[src/rtl/vga_timing_ctrl.sv]
// vga_timing_ctrl: pixel-rate divider plus H/V timing FSMs for a 640x480 VGA pipeline
//   clk, i_arst_n (async active-low reset), i_sclr (sync clear), i_en (run enable)
//   o_px_clk   one-clk strobe per pixel; all other outputs change with it
//   o_hsync/o_vsync sync pulses at level SYNC_POL; o_haddr_en/o_vaddr_en active regions
//   o_hidx/o_vidx pixel column/row, 0 outside the active region
//   VGA_FRAME_CNT_EN adds o_frame_start (pixel (0,0) strobe) and o_frame_cnt[15:0]
module vga_timing_ctrl #(
  parameter int   PX_DIV   = 4,
  parameter int   H_ACTIVE = 640,
  parameter int   H_FP     = 16,
  parameter int   H_SYNC   = 96,
  parameter int   H_BP     = 48,
  parameter int   V_ACTIVE = 480,
  parameter int   V_FP     = 10,
  parameter int   V_SYNC   = 2,
  parameter int   V_BP     = 33,
  parameter logic SYNC_POL = 1'b0
) (
  input  logic       clk,
  input  logic       i_arst_n,
  input  logic       i_sclr,
  input  logic       i_en,
  output logic       o_px_clk,
  output logic       o_hsync,
  output logic       o_vsync,
  output logic       o_haddr_en,
  output logic       o_vaddr_en,
  output logic [9:0] o_hidx,
  output logic [8:0] o_vidx
`ifdef VGA_FRAME_CNT_EN
  ,
  output logic        o_frame_start,
  output logic [15:0] o_frame_cnt
`endif
);
  localparam int DW = PX_DIV > 1 ? $clog2(PX_DIV) : 1;
  localparam logic [DW-1:0] DIV_MAX = DW'(PX_DIV - 1);
  localparam logic [9:0] H_END = 10'(H_ACTIVE + H_FP + H_SYNC + H_BP - 1);
  localparam logic [9:0] H_FP0 = 10'(H_ACTIVE);
  localparam logic [9:0] H_SY0 = 10'(H_ACTIVE + H_FP);
  localparam logic [9:0] H_BP0 = 10'(H_ACTIVE + H_FP + H_SYNC);
  localparam logic [9:0] V_END = 10'(V_ACTIVE + V_FP + V_SYNC + V_BP - 1);
  localparam logic [9:0] V_FP0 = 10'(V_ACTIVE);
  localparam logic [9:0] V_SY0 = 10'(V_ACTIVE + V_FP);
  localparam logic [9:0] V_BP0 = 10'(V_ACTIVE + V_FP + V_SYNC);

  typedef enum logic [1:0] {S_ACT, S_FP, S_SYNC, S_BP} ph_e;

  function automatic ph_e nxt(ph_e s, logic [9:0] c, logic [9:0] fp0, logic [9:0] sy0, logic [9:0] bp0);
    return (s == S_ACT  && c == fp0)   ? S_FP   :
           (s == S_FP   && c == sy0)   ? S_SYNC :
           (s == S_SYNC && c == bp0)   ? S_BP   :
           (s == S_BP   && c == 10'd0) ? S_ACT  : s;
  endfunction

  logic [DW-1:0] cnt_d, cnt_q;
  logic [9:0]    hcnt_d, hcnt_q, vcnt_d, vcnt_q, hidx_d, hidx_q;
  logic [8:0]    vidx_d, vidx_q;
  ph_e           hst_d, hst_q, vst_d, vst_q;
  logic          tick, h_wrap, v_step;
  logic          px_clk_d, px_clk_q, hsync_d, hsync_q, vsync_d, vsync_q;
  logic          haddr_en_d, haddr_en_q, vaddr_en_d, vaddr_en_q;

  // Clear parks both counters on their last count (inside back porch), so the
  // first tick afterwards wraps straight onto pixel (0,0).
  always_comb begin
    tick       = i_en && !i_sclr && cnt_q == DIV_MAX;
    h_wrap     = hcnt_q == H_END;
    v_step     = tick && h_wrap;
    cnt_d      = i_sclr ? '0 : !i_en ? cnt_q : tick ? '0 : cnt_q + DW'(1);
    hcnt_d     = i_sclr ? H_END : !tick ? hcnt_q : h_wrap ? 10'd0 : hcnt_q + 10'd1;
    vcnt_d     = i_sclr ? V_END : !v_step ? vcnt_q : vcnt_q == V_END ? 10'd0 : vcnt_q + 10'd1;
    hst_d      = i_sclr ? S_BP : tick ? nxt(hst_q, hcnt_d, H_FP0, H_SY0, H_BP0) : hst_q;
    vst_d      = i_sclr ? S_BP : v_step ? nxt(vst_q, vcnt_d, V_FP0, V_SY0, V_BP0) : vst_q;
    px_clk_d   = tick;
    hsync_d    = hst_d == S_SYNC ? SYNC_POL : ~SYNC_POL;
    vsync_d    = vst_d == S_SYNC ? SYNC_POL : ~SYNC_POL;
    haddr_en_d = hst_d == S_ACT;
    vaddr_en_d = vst_d == S_ACT;
    hidx_d     = haddr_en_d ? hcnt_d : 10'd0;
    vidx_d     = vaddr_en_d ? vcnt_d[8:0] : 9'd0;
  end

  always_ff @(posedge clk or negedge i_arst_n)
    if (!i_arst_n) begin
      cnt_q      <= '0;
      hcnt_q     <= H_END;
      vcnt_q     <= V_END;
      hst_q      <= S_BP;
      vst_q      <= S_BP;
      px_clk_q   <= 1'b0;
      hsync_q    <= ~SYNC_POL;
      vsync_q    <= ~SYNC_POL;
      haddr_en_q <= 1'b0;
      vaddr_en_q <= 1'b0;
      hidx_q     <= '0;
      vidx_q     <= '0;
    end else begin
      cnt_q      <= cnt_d;
      hcnt_q     <= hcnt_d;
      vcnt_q     <= vcnt_d;
      hst_q      <= hst_d;
      vst_q      <= vst_d;
      px_clk_q   <= px_clk_d;
      hsync_q    <= hsync_d;
      vsync_q    <= vsync_d;
      haddr_en_q <= haddr_en_d;
      vaddr_en_q <= vaddr_en_d;
      hidx_q     <= hidx_d;
      vidx_q     <= vidx_d;
    end

  assign o_px_clk   = px_clk_q;
  assign o_hsync    = hsync_q;
  assign o_vsync    = vsync_q;
  assign o_haddr_en = haddr_en_q;
  assign o_vaddr_en = vaddr_en_q;
  assign o_hidx     = hidx_q;
  assign o_vidx     = vidx_q;

`ifdef VGA_FRAME_CNT_EN
  logic        frame_start_d, frame_start_q;
  logic [15:0] frame_cnt_d, frame_cnt_q;

  always_comb begin
    frame_start_d = tick && hcnt_d == 10'd0 && vcnt_d == 10'd0;
    frame_cnt_d   = i_sclr ? 16'd0 : frame_cnt_q + {15'd0, frame_start_d};
  end

  always_ff @(posedge clk or negedge i_arst_n)
    if (!i_arst_n) begin
      frame_start_q <= 1'b0;
      frame_cnt_q   <= '0;
    end else begin
      frame_start_q <= frame_start_d;
      frame_cnt_q   <= frame_cnt_d;
    end

  assign o_frame_start = frame_start_q;
  assign o_frame_cnt   = frame_cnt_q;
`endif
endmodule

[config.mk]
export PLATFORM = asap7
export DESIGN_NAME = vga_timing_ctrl
export DESIGN_NICKNAME = d
export VERILOG_FILES = /design/src/rtl/vga_timing_ctrl.sv
export SDC_FILE = /design/constraint.sdc
export NUM_CORES = 1
export LEC_CHECK = 0
export ABC_AREA = 1
export BUFFER_PORTS_ARGS = -buffer_cell BUFx2_ASAP7_75t_R
export CAP_MARGIN = 40
export CORE_MARGIN = 0.5
export CORE_UTILIZATION = 50
export CORNER = TC
export DETAILED_ROUTE_END_ITERATION = 8
export GPL_TIMING_DRIVEN = 0
export PLACE_DENSITY = 0.7
export SLEW_MARGIN = 5
export SYNTH_ARGS = -nofsm -noshare
export SYNTH_HDL_FRONTEND = slang
export SYNTH_SLANG_ARGS = --single-unit
[constraint.sdc]
# times in ps, capacitances in fF
create_clock -name clk -period 650 [get_ports clk]
set_input_delay 97.5 -clock clk [delete_from_list [all_inputs] [get_ports clk]]
set_output_delay 97.5 -clock clk [all_outputs]
set_load 0.5 [all_outputs]
==> results, run 1 <==
- The overall die height is 10.9 µm.
- The overall overflow remaining after global route is 0.
- The number of vias per cell after detailed routing is around 5.8.
- The number of global-route vias before repair was about 2900.
- The flow ran to the end, and the final reports show no timing, DRC or antenna violations.
- The clock net in this run drives a total of 50 sinks.
- The highest routing layer actually used is M5.
- The maximum clock rate is between 2 and 2.5 GHz.
- The final standard cell count with taps included and fillers excluded is 532.
- The critical path goes through NOR2x2 > INVx1 > NOR2x2 > NAND3x1 > NOR2x1 > NAND2x1 > OAI21x1 > NOR2x1 > NAND2x1 > INVx1 > NAND2x1 > OAI21x1 > AOI21x1 > OAI21x1 > NOR2x1.
- The standard cell area after detailed placement is 55.0 µm².
- The total M4 wirelength after detailed routing is around 56 µm.
- After clock tree synthesis, the clock-pin slew on the worst setup and hold paths is between 40 and 50 ps.
- The Yosys warning count is 1.
- The M2 wire length is 332 µm.
- The total CTS buffers is 5.
- The average instance in the mapped netlist occupies ~0.13 µm².
- The sum of net half-perimeters after detailed placement is roughly 600 µm.
- In the final layout, flip-flops and latches occupy 19.0 µm².
- The full die area is 118 µm².
- Input and output buffers added on the ports amount to 27.
- The M3 wirelength from detailed routing is 384 µm.
- The total vias in the final route is around 3100.
- The worst-case vdd ir drop is 0.769 mV.
- After detailed routing, the number of remaining DRC violations is 0.
- After detailed placement, the design holds a cell count of around 520.
- The first global-routing pass estimated between 1 and 1.5 mm of wire.
- After routing the design area is between 50 and 60 µm².
- For this design the ratio of total power to cell area is 2000 mW/mm².
- The slowest stage of the critical path belongs to the cell DFFASRHQNx1_ASAP7_75t_R.
- Setup repair after global routing left no endpoint under its margin.
- The count of fill cells added during filler insertion is ~570.
- The wire length after detailed routing is ~790 µm.
- The detail route stage leaves a number of antenna-violating nets equal to 0.
- The critical path in this run is classified as reg2reg.
- The largest fanout on the critical path is 10.
- The count of unique library cells instantiated by Yosys is 25.
- The share of synthesized area occupied by flip-flops and latches is 0.389.
- Of all flip-flops after synthesis, the portion carrying an async set or reset was 1.00.
- The area taken by multi-input logic gates is roughly 25 µm².
- The number of endpoints with negative hold slack in the final report was 0.
- The share of the core filled with cells is 0.582.
- The number of gates resized after cts is 0.
- Adding up every negative setup slack in the final design gives 0 ps.
- The first-iteration detailed-routing DRC count is 11.
- The CTS tree is built.
- The die is roughly 11 µm wide.
- The tool flagged a number of max-cap violations equal to 0.
- The boundary pin count is 28.
- The maximum level of the CTS H-tree is 2.
- For this configuration, the core starts out at a cell density of 0.510.
- For the pin with the worst max-slew slack, the measured transition is ~250 ps.
- Row generation in the floorplan step produced 36 rows.
- Synthesis handed over a netlist of 376 instances.
- The count of endpoints failing setup in the final report is 0.
- The flip-flop and latch count after synthesis is 50.
- The main flop type after synthesis is DFFASRHQNx1_ASAP7_75t_R.
- The total number of nets in the final design is between 400 and 500.
- In this run the standard cell core region covers between 90 and 100 µm².
- The total of hold buffers inserted after clock tree synthesis is 0.
- The leakage power total is about 43 nW.
- Data arrives at the worst endpoint at about 500 ps.
- The tree is rooted in a BUFx2_ASAP7_75t_R.
- The worst hold path belongs to the class in2reg.
- Of the cells placed in the final design, the portion with a size suffix greater than 1 is 0.185.
- The clock insertion delay at the later pin of the skew report is approximately 58 ps.
- The worst setup path is captured at a flop.
- Once the clock tree was built, the setup fixing pass inserted 0 buffers.
- The largest net degree at the start of global routing is between 50 and 60.
- In this run the tightest slew margin relative to its limit is 0.227.
- Between clock sinks in the finished design, the worst skew comes to ~6.1 ps.
- The number of antenna diodes is 0.
- The placer's final routability congestion estimate is 0.547.
- The period utilization is 0.726.
- On the worst path, the slowest cell contributes a delay of around 87 ps.
- The total routing usage reported by global routing is 0.0870.
- The required time at the worst-slack endpoint is about 700 ps.
- The final period demand of the worst path is about 470 ps.
- From synthesis to final layout, the design area changed by 13.9%.
- The final count of pins violating max slew was 0.
- After layout, the design draws a total of about 0.11 mW.
- The kind of start point of the critical path is a flop.
- The detailed-routing iteration count for the pre-antenna-repair pass is 4.
- After detailed routing, the average wire length per cell comes to around 1.5 µm.
- In this run the deepest clock path goes through 2 buffers.
- The mapped netlist covers around 49 µm².
power by group:
| group | leakage [nW] | total (mW) | internal [mW] | switching (mW) |
|---|---|---|---|---|
| Combinational | 33.9 | 0.0122 | 0.00291 | 0.00929 |
| Sequential | 8.11 | 0.0593 | 0.0585 | 0.000753 |
| Clock | 0.554 | 0.0398 | 0.0115 | 0.0282 |
registers in the layout (all words and copies together), names as in the netlist:
register    cells
o_vaddr_en      1
o_hsync         1
o_vsync         1
hcnt_q         10
o_hidx         10
cnt_q           2
vst_q           2
hst_q           2
o_haddr_en      1
vcnt_q         10
o_vidx          9
o_px_clk        1
placed cells by master (no fill, tap or decap):
cell                     count
BUFx4f_ASAP7_75t_R           2
BUFx2_ASAP7_75t_R           39
OAI21x1_ASAP7_75t_R         20
INVx2_ASAP7_75t_R            3
TIEHIx1_ASAP7_75t_R         50
NOR3x2_ASAP7_75t_R           1
AOI21x1_ASAP7_75t_R         22
OR3x1_ASAP7_75t_R            1
XOR2x2_ASAP7_75t_R           6
NAND2x2_ASAP7_75t_R          3
INVx3_ASAP7_75t_R            1
DFFASRHQNx1_ASAP7_75t_R     50
AO21x1_ASAP7_75t_R           5
NOR2x2_ASAP7_75t_R           4
NAND2x1_ASAP7_75t_R         35
BUFx6f_ASAP7_75t_R           2
NAND3x1_ASAP7_75t_R         16
NOR2x1_ASAP7_75t_R          55
NOR3x1_ASAP7_75t_R          20
AND4x1_ASAP7_75t_R           5
INVx1_ASAP7_75t_R           85
INVx4_ASAP7_75t_R            1
OA21x2_ASAP7_75t_R           4
AND3x1_ASAP7_75t_R          11
BUFx3_ASAP7_75t_R            1
AND2x2_ASAP7_75t_R          18
path summary, 6_finish.rpt:
kind | from | endpoint | slack [ps] | cells after the start
min in group asynchronous | i_arst_n | o_vidx[7] | 81 | 1
min reg2reg | cnt_q[1] | cnt_q[1] | 76 | 2
min | i_en | o_px_clk | 71 | 3
max reg2reg | cnt_q[0] | o_vidx[4] | 178 | 15
max | cnt_q[0] | o_vidx[4] | 178 | 15
max in group asynchronous | i_arst_n | hcnt_q[1] | 461 | 1
final cells by class:
class | instances | area share
repair buffers | 27 | 0.0354
inverters | 89 | 0.0717
tie cells | 50 | 0.0394
clock inverters | 1 | 0.00131
well taps | 72 | 0.0378
plain buffers | 10 | 0.0176
multi-input cells | 226 | 0.446
flip-flops and latches | 50 | 0.341
clock buffers | 7 | 0.00919
per-layer routing:
layer | vias to the layer above | global-route usage
M1 | 1252 | -
M6 | 0 | 0
M2 | 1677 | 0.223
M5 | 0 | 0.0198
M4 | 21 | 0.0188
M3 | 109 | 0.166
M7 | - | 0
cell usage after synthesis (2+ instances only):
cell type / number / area (µm²)
NAND2x1_ASAP7_75t_R: 35 / 3.06
OAI21x1_ASAP7_75t_R: 20 / 2.33
AND4x1_ASAP7_75t_R: 5 / 0.510
NAND3x1_ASAP7_75t_R: 16 / 2.57
NOR3x1_ASAP7_75t_R: 20 / 3.21
INVx2_ASAP7_75t_R: 3 / 0.175
AND3x1_ASAP7_75t_R: 11 / 0.962
XOR2x2_ASAP7_75t_R: 6 / 0.962
BUFx6f_ASAP7_75t_R: 2 / 0.292
NOR2x2_ASAP7_75t_R: 4 / 0.583
DFFASRHQNx1_ASAP7_75t_R: 50 / 19.0
AND2x2_ASAP7_75t_R: 18 / 1.57
BUFx4f_ASAP7_75t_R: 2 / 0.233
NAND2x2_ASAP7_75t_R: 3 / 0.437
OA21x2_ASAP7_75t_R: 4 / 0.408
AO21x1_ASAP7_75t_R: 5 / 0.437
INVx1_ASAP7_75t_R: 85 / 3.72
BUFx2_ASAP7_75t_R: 5 / 0.365
AOI21x1_ASAP7_75t_R: 22 / 2.57
NOR2x1_ASAP7_75t_R: 55 / 4.81
critical path, delay by kind of cell (launching register included):
family | cells | cell delay (ps)
buffers and inverters | 2 | 31
AND/OR/NAND/NOR | 9 | 201
AO/OA/AOI/OAI | 4 | 123
flip-flops | 1 | 87
cell families after synthesis:
group	share of synthesized area
compound gates	0.118
xor+xnor	0.0197
flops	0.389
other cells	0.000897
simple gates	0.371
buf+inv	0.102
stage by stage:
| stage | worst slack (ps) | hold WS (ps) |
|---|---|---|
| 2_1_floorplan | 214 | 70.8 |
| 3_3_place_gp | 140 | 75.9 |
| 3_5_place_dp | 139 | 78.4 |
| 4_1_cts | 177 | 69.9 |
| 5_1_grt | 153 | 69.4 |
| 6_report | 178 | 71.5 |
No activity file was read; power rests on OpenSTA's default activity.
==> run 2, diff against run 1 <==
- PLACE_DENSITY: 0.7 -> 0.73
- clock period: 650 -> 410 ps (I/O delays scaled with it)
==> run 2 against run 1 <==
The run now ends with negative setup slack unresolved; clock skew rose by 2.0 ps; die area did not move; wire length rose by 9.5%; worst setup slack got worse by 180 ps; utilization rose by 5.3 points; non-clock buffer count rose by 41; combinational power rose by 85%; cell area rose by 9.2%; clock power rose by 61%; sequential share of layout area fell by 2.9 points; sequential power rose by 58%; final cell count rose by 7.7%.
==> results, run 2 (same netlist as run 1, synthesis figures left out) <==
- The worst setup path is captured at a flop.
- The worst hold slack after final layout is 33.1 ps (-38.4 ps).
- Leaving out fill and tap cells, the most frequent cell in the layout is INVx1_ASAP7_75t_R.
- The slew of the pin with the lowest slew margin is 242 ps (-4.95 ps).
- The first-pass GRT wire length is 1.44 mm (+8.1%).
- The total of buffers placed on input and output ports came to 27 (unchanged).
- The boundary pin count was 28 (unchanged).
- In this design, the critical path's most frequently occurring cell is NOR2x1_ASAP7_75t_R.
- The DRC violation count after routing is 0 (unchanged).
- The kind of start point of the critical path is a flop.
- The post-route clock skew is 8.12 ps (+2.02 ps).
- The total vias in the final route came to 3345 (+9.3%).
- The horizontal extent of the die is 10.9 µm (unchanged).
- The type of the worst setup path is reg2reg.
- The sum of net half-perimeters after detailed placement came to 613 µm (+1.5%).
- The effective utilization at floorplan is 0.510 (unchanged).
- The placer's final routability congestion estimate is 0.581 (+6.2%).
- The largest fanout on the critical path is 9 (-1).
- The first-iteration detailed-routing DRC count is 60 (+49).
- The number of antenna diodes came to 0 (unchanged).
- The remaining antenna violation count after routing is 0 (unchanged).
- The number of endpoints with negative hold slack in the final report is 0 (unchanged).
- The total CTS buffers was 5 (unchanged).
- The leakage power total came to 53.6 nW (+26%).
- The run finished, with violations left.
- The overall overflow remaining after global route is 0 (unchanged).
- The share of the core filled with cells is 0.635 (+0.0534).
- Setup repair after global routing could not meet its margin everywhere.
- The clock insertion delay at the later pin of the skew report came to 59 ps (+2 ps).
- The CTS tree is built.
- The checks that failed: negative setup slack.
- The total routing usage reported by global routing is 0.0933 (+0.00632).
- The maximum clock rate was 2.43 GHz (+15%).
- The minimum setup slack in the final design is -0.943 ps (-179 ps).
- The number of vias per cell after detailed routing is 5.84 (+1.5%).
- The buffer levels on the longest clock path is 2 (unchanged).
- The area growth from synthesis to final layout is 24.4%.
- The final period demand of the worst path is 411 ps (-60.6 ps).
- The total number of nets in the final design came to 504 (+8.9%).
- The number of rows created at floorplan is 36 (unchanged).
- The clock-pin transition on the worst setup and hold timing paths is 49 ps (+6 ps).
- The worst-case vdd ir drop was 1.35 mV (+76%).
- The period utilization is 1.00 (+0.277).
- The required time at the worst-slack endpoint is 450 ps (-239 ps).
- The worst setup slack before clock tree synthesis was -66.1 ps (-205 ps).
- Walking the worst path, the cells encountered are NOR2x1 > NAND3x2 > BUFx6f > NOR3x2 > BUFx6f > BUFx3 > NOR2x1 > AOI21x1 > NAND3x1 > NOR3x1 > NOR2x1 > NOR2x1 > OAI21x1 > BUFx6f > NOR2x1.
- The wire length per cell after detailed routing is 1.51 µm (+1.7%).
- The data arrival time of the critical path is 451 ps (-59 ps).
- The power per cell area is 2980 mW/mm² (+49%).
- The total of hold buffers inserted after clock tree synthesis is 0 (unchanged).
- The full die area came to 118 µm² (unchanged).
- The count of max-cap constraint violations is 0 (unchanged).
- The number of global-route vias before repair is 3081 (+7.5%).
- The largest net degree at the start of global routing is 51 (unchanged).
- The relative slew slack is 0.243 (+0.0155).
- The fraction of layout instances using a drive strength above 1 is 0.285 (+0.101).
- The count of endpoints failing setup in the final report came to 1 (+1).
- The clock net sink count is 50 (unchanged).
- The wire length after detailed routing was 863 µm (+9.5%).
- The detailed-routing iteration count for the pre-antenna-repair pass came to 3 (-1).
- The maximum level of the CTS H-tree is 2 (unchanged).
- The slowest stage of the critical path belongs to the cell DFFASRHQNx1_ASAP7_75t_R.
- The maximum cell stage delay along the critical path is 81 ps (-6 ps).
- The overall die height is 10.9 µm (unchanged).
- The top cell types in the final layout, fill and taps aside, are 84 x INVx1_ASAP7_75t_R, 50 x DFFASRHQNx1_ASAP7_75t_R, 50 x TIEHIx1_ASAP7_75t_R, 47 x NOR2x1_ASAP7_75t_R, 38 x BUFx2_ASAP7_75t_R.
- The core outline area was 95.5 µm² (unchanged).
- The worst hold path class is in2reg.
- CTS placed an instance of BUFx2_ASAP7_75t_R at the clock tree root.
- The final count of pins violating max slew is 0 (unchanged).
- The setup TNS is -0.943 ps (-0.943 ps).
==> run 2: area by class of cell <==
class	instances	area [µm²]
multi-input combinational	226	25.9
fill	500	34.9
clock buffer	6	0.437
inverter	89	3.99
timing repair buffer	68	5.90
tie	50	2.19
buffer	10	1.04
tap	72	2.10
sequential	50	19.0
clock inverter	2	0.160
==> run 2: critical path, delay by kind of cell (launching register included) <==
| family | cells | cell delay [ps] |
|---|---|---|
| AOI/OAI and AO/OA | 2 | 41 |
| DFF | 1 | 81 |
| buffers and inverters | 4 | 93 |
| and+or+nand+nor | 9 | 170 |
==> run 2: per-stage QoR <==
stage	std cells	total power, mW	instance area, µm²
floorplan	425	0.112	51.0
detailed placement	524	0.117	55.0
CTS	560	0.180	59.2
finish	573	0.180	60.7
global placement	524	0.117	55.0
global route	573	0.185	60.7
==> run 2: what timing repair did <==
item / 4_1_cts / 5_1_grt
gates resized for setup: 16 / 6
pin swaps: 18 / 12
setup endpoints to repair: 26 / 25
setup buffers: 27 / 12
cloned: 1 / 1
hold endpoints to repair: 0 / 0
==> run 2: metal layers <==
layer  vias up  part of all wire  wire length (µm)  track usage
M1        1333                 -                 -            -
M2        1840              0.37               322        0.223
M3         152              0.52               449        0.196
M4          20             0.086                74       0.0147
M5           0             0.019                16       0.0201
M6           0                 0                 0            0
M7           -                 0                 0            0
==> run 2: report_power, final <==
part / internal (mW) / leakage [nW] / switching, mW
clock network: 0.0171 / 0.588 / 0.0470
logic: 0.00643 / 44.9 / 0.0162
registers: 0.0928 / 8.11 / 0.000957
==> run 2: path summary, 6_finish.rpt <==
path / startpoint / to / slack [ps] / cells past startpoint
worst max-delay path: hcnt_q[8] / o_vidx[5] / -0.9 / 15
worst min-delay path: i_sclr / hcnt_q[0] / 33 / 3
worst max register to register: hcnt_q[8] / o_vidx[5] / -0.9 / 15
worst min register to register: hcnt_q[8] / hcnt_q[8] / 87 / 2
max in group asynchronous: i_arst_n / vst_q[0] / 264 / 1
min in group asynchronous: i_arst_n / o_hidx[1] / 43 / 1
==> run 3, diff against run 2 <==
- CORE_UTILIZATION: 50 -> 25
- PLACE_DENSITY: 0.73 -> unset
- SLEW_MARGIN: 5 -> 15
==> run 3 against run 2 <==
The run now ends clean; cell area grew 2.0%; global-route usage shrank 4.3 points; sequential share of layout area shrank 0.61 points; clock skew shrank 3.6 ps; combinational power grew 2%; flip-flop and latch count is the same; utilization shrank 31 points; non-clock buffer count shrank 4; critical path depth is the same; clock power grew 42%.
==> results, run 3 (same netlist as run 1, synthesis figures left out) <==
- The flow ran to the end, and the final reports show no timing, DRC or antenna violations.
- The fraction of layout instances using a drive strength above 1 is 0.284 (-0.00173).
- The data arrival time of the critical path is 441 ps (-10 ps).
- The number of antenna diodes was 0 (unchanged).
- The M3 layer usage reported by global route was 0.108 (-0.0878).
- The worst hold slack after final layout was 40.9 ps (+7.81 ps).
- The placer's final routability congestion estimate is 0.532 (-8.5%).
- The most heavily used metal layer in global routing is M2.
- The global routing usage on M2 is 0.110 (-0.114).
- The wire length per cell after detailed routing is 1.50 µm (-0.68%).
- The detailed-routing iteration count for the pre-antenna-repair pass came to 2 (-1).
- The power per cell area is 3370 mW/mm² (+13%).
- The critical path goes through NOR2x1 > NAND2x1 > NOR3x1 > NAND2x2 > OAI21x1 > OAI21x1 > NOR2x1 > NAND3x1 > INVx1 > NAND2x1 > AOI21x1 > NOR2x1 > OAI21x1 > BUFx6f > NOR2x1.
- The largest individual stage delay along the critical path comes from the cell DFFASRHQNx1_ASAP7_75t_R.
- Leaving out fill and tap cells, the most frequent cell in the layout is INVx1_ASAP7_75t_R.
- The first-iteration detailed-routing DRC count is 50 (-17%).
- The core outline area is 191 µm² (+100%).
- The critical path capture point type is a flop.
- Setup repair after global routing could not meet its margin everywhere.
- The leakage power total came to 54.0 nW (+0.86%).
- The family with the most delay on the worst path is simple AND/OR/NAND/NOR gates.
- The maximum level of the CTS H-tree is 2 (unchanged).
- The DRC violation count after routing is 0 (unchanged).
- By startpoint and endpoint, the worst setup path is classified as reg2reg.
- The post-route clock skew is 4.50 ps (-3.62 ps).
- The number of vias per cell after detailed routing is 5.45 (-6.7%).
- The total vias in the final route is 3263 (-2.5%).
- The horizontal extent of the die was 15.0 µm (+38%).
- The count of max-cap constraint violations came to 0 (unchanged).
- The required time at the worst-slack endpoint is 452 ps (+2 ps).
- The wire length after detailed routing came to 896 µm (+3.8%).
- The tree is rooted in a BUFx4_ASAP7_75t_R.
- The worst-case vdd ir drop is 1.40 mV (+3.6%).
- The kind of start point of the critical path is a flop.
- The most frequent cell on the critical path is NOR2x1_ASAP7_75t_R.
- The number of endpoints with negative hold slack in the final report was 0 (unchanged).
- The effective utilization at floorplan is 0.255 (-0.255).
- The period utilization came to 0.974 (-0.0282).
- The full die area came to 224 µm² (+89%).
- The worst hold path class is in2reg.
- The M4 global-route usage is 0.0136 (-0.00109).
- The area growth from synthesis to layout is 26.9%.
- The relative slew slack is 0.219 (-0.0235).
- The buffer levels on the longest clock path is 2 (unchanged).
- The final design area excluding fillers came to 61.9 µm² (+2.0%).
- The number of global-route vias before repair is 3126 (+1.5%).
- The total CTS buffers is 5 (unchanged).
- The number of rows created at floorplan was 51 (+42%).
- The first-pass GRT wire length was 1.47 mm (+1.7%).
- The maximum clock rate is 2.50 GHz (+2.9%).
- The sum of net half-perimeters after detailed placement is 658 µm (+7.4%).
- The overall overflow remaining after global route is 0 (unchanged).
- The count of fill cells added during filler insertion is 894 (+79%).
- The overall die height is 15.0 µm (+38%).
- The remaining antenna violation count after routing was 0 (unchanged).
- TritonCTS built the clock tree.
- The total of buffers placed on input and output ports is 27 (unchanged).
- The largest net degree at the start of global routing is 51 (unchanged).
- The total number of nets in the final design is 500 (-0.79%).
- The maximum cell stage delay along the critical path was 65 ps (-16 ps).
- The total of hold buffers inserted after clock tree synthesis came to 0 (unchanged).
- The clock-pin transition on the worst setup and hold timing paths is 26 ps (-23 ps).
- The standard cell area after detailed placement was 55.9 µm² (+1.6%).
- The boundary pin count is 28 (unchanged).
- The clock net sink count is 50 (unchanged).
- The final period demand of the worst path is 399 ps (-11.6 ps).
- The slew of the pin with the lowest slew margin is 250 ps (+7.52 ps).
- The count of endpoints failing setup in the final report is 0 (-1).
- The sum of buffers and inverters on the critical path was 2 (-2).
- The clock insertion delay at the later pin of the skew report was 60 ps (about the same).
- The largest fanout on the critical path is 10 (+1).
- The final count of pins violating max slew came to 0 (unchanged).
- The total routing usage reported by global routing came to 0.0500 (-0.0433).
- In the layout the commonest cells are 82 x INVx1_ASAP7_75t_R, 50 x DFFASRHQNx1_ASAP7_75t_R, 50 x TIEHIx1_ASAP7_75t_R, 48 x NOR2x1_ASAP7_75t_R, 32 x BUFx2_ASAP7_75t_R.
[run 3: report_power, final]
part           switching [mW]  internal, mW  leakage [nW]  total (mW)
Clock                  0.0446        0.0466          1.31      0.0911
Combinational          0.0163       0.00668          44.6      0.0231
Sequential           0.000916        0.0933          8.11      0.0943
Total                  0.0618         0.147          54.0       0.208
[run 3: final timing paths]
kind                       slack, ps   endpoint       from  cells after the start
max in group asynchronous        255  vcnt_q[2]   i_arst_n                      1
hold / removal                    41  hcnt_q[0]     i_sclr                      3
setup reg to reg                  11  o_vidx[7]  hcnt_q[1]                     15
min in group asynchronous         48  o_hidx[2]   i_arst_n                      1
hold reg to reg                   92   cnt_q[1]   cnt_q[1]                      3
setup / recovery                  11  o_vidx[7]  hcnt_q[1]                     15
[run 3: per-stage QoR]
step / power (mW) / setup WS (ps) / setup TNS [ps] / cells / utilization
floorplan: 0.112 / -3.56 / -32.1 / 425 / -
detailed placement: 0.117 / -65.8 / -1171 / 554 / 0.293
global placement: 0.117 / -63.8 / -1111 / 554 / 0.293
CTS: 0.210 / 0.0910 / 0 / 580 / 0.312
finish: 0.208 / 10.6 / 0 / 599 / 0.324
global route: 0.217 / -5.71 / -34.3 / 599 / 0.324
[run 3: tightest hold or removal path, stage by stage]
cell,delay [ps]
BUFx2_ASAP7_75t_R,19
INVx4_ASAP7_75t_R,16
OAI21x1_ASAP7_75t_R,16
[run 3: metal layers]
metal | routed length (µm) | part of all wire
M2 | 357 | 0.40
M3 | 480 | 0.54
M4 | 39 | 0.044
M5 | 18 | 0.020
M6 | 0 | 0
M7 | 0 | 0
[run 3: layout make-up]
| type | count | area (µm²) | share of cell area |
|---|---|---|---|
| multi-input combinational | 226 | 26.0 | 0.420 |
| sequential | 50 | 19.0 | 0.306 |
| timing repair buffer | 64 | 5.61 | 0.0907 |
| inverter | 89 | 4.05 | 0.0655 |
| tap | 102 | 2.97 | 0.0481 |
| tie | 50 | 2.19 | 0.0354 |
| clock buffer | 8 | 1.04 | 0.0167 |
| buffer | 10 | 1.04 | 0.0167 |
[run 3: repair_timing]
item,4_1_cts,5_1_grt
cloned,0,1
endpoints found under the setup margin,25,23
pin swaps,9,25
setup buffers,18,18
resized for setup,11,12
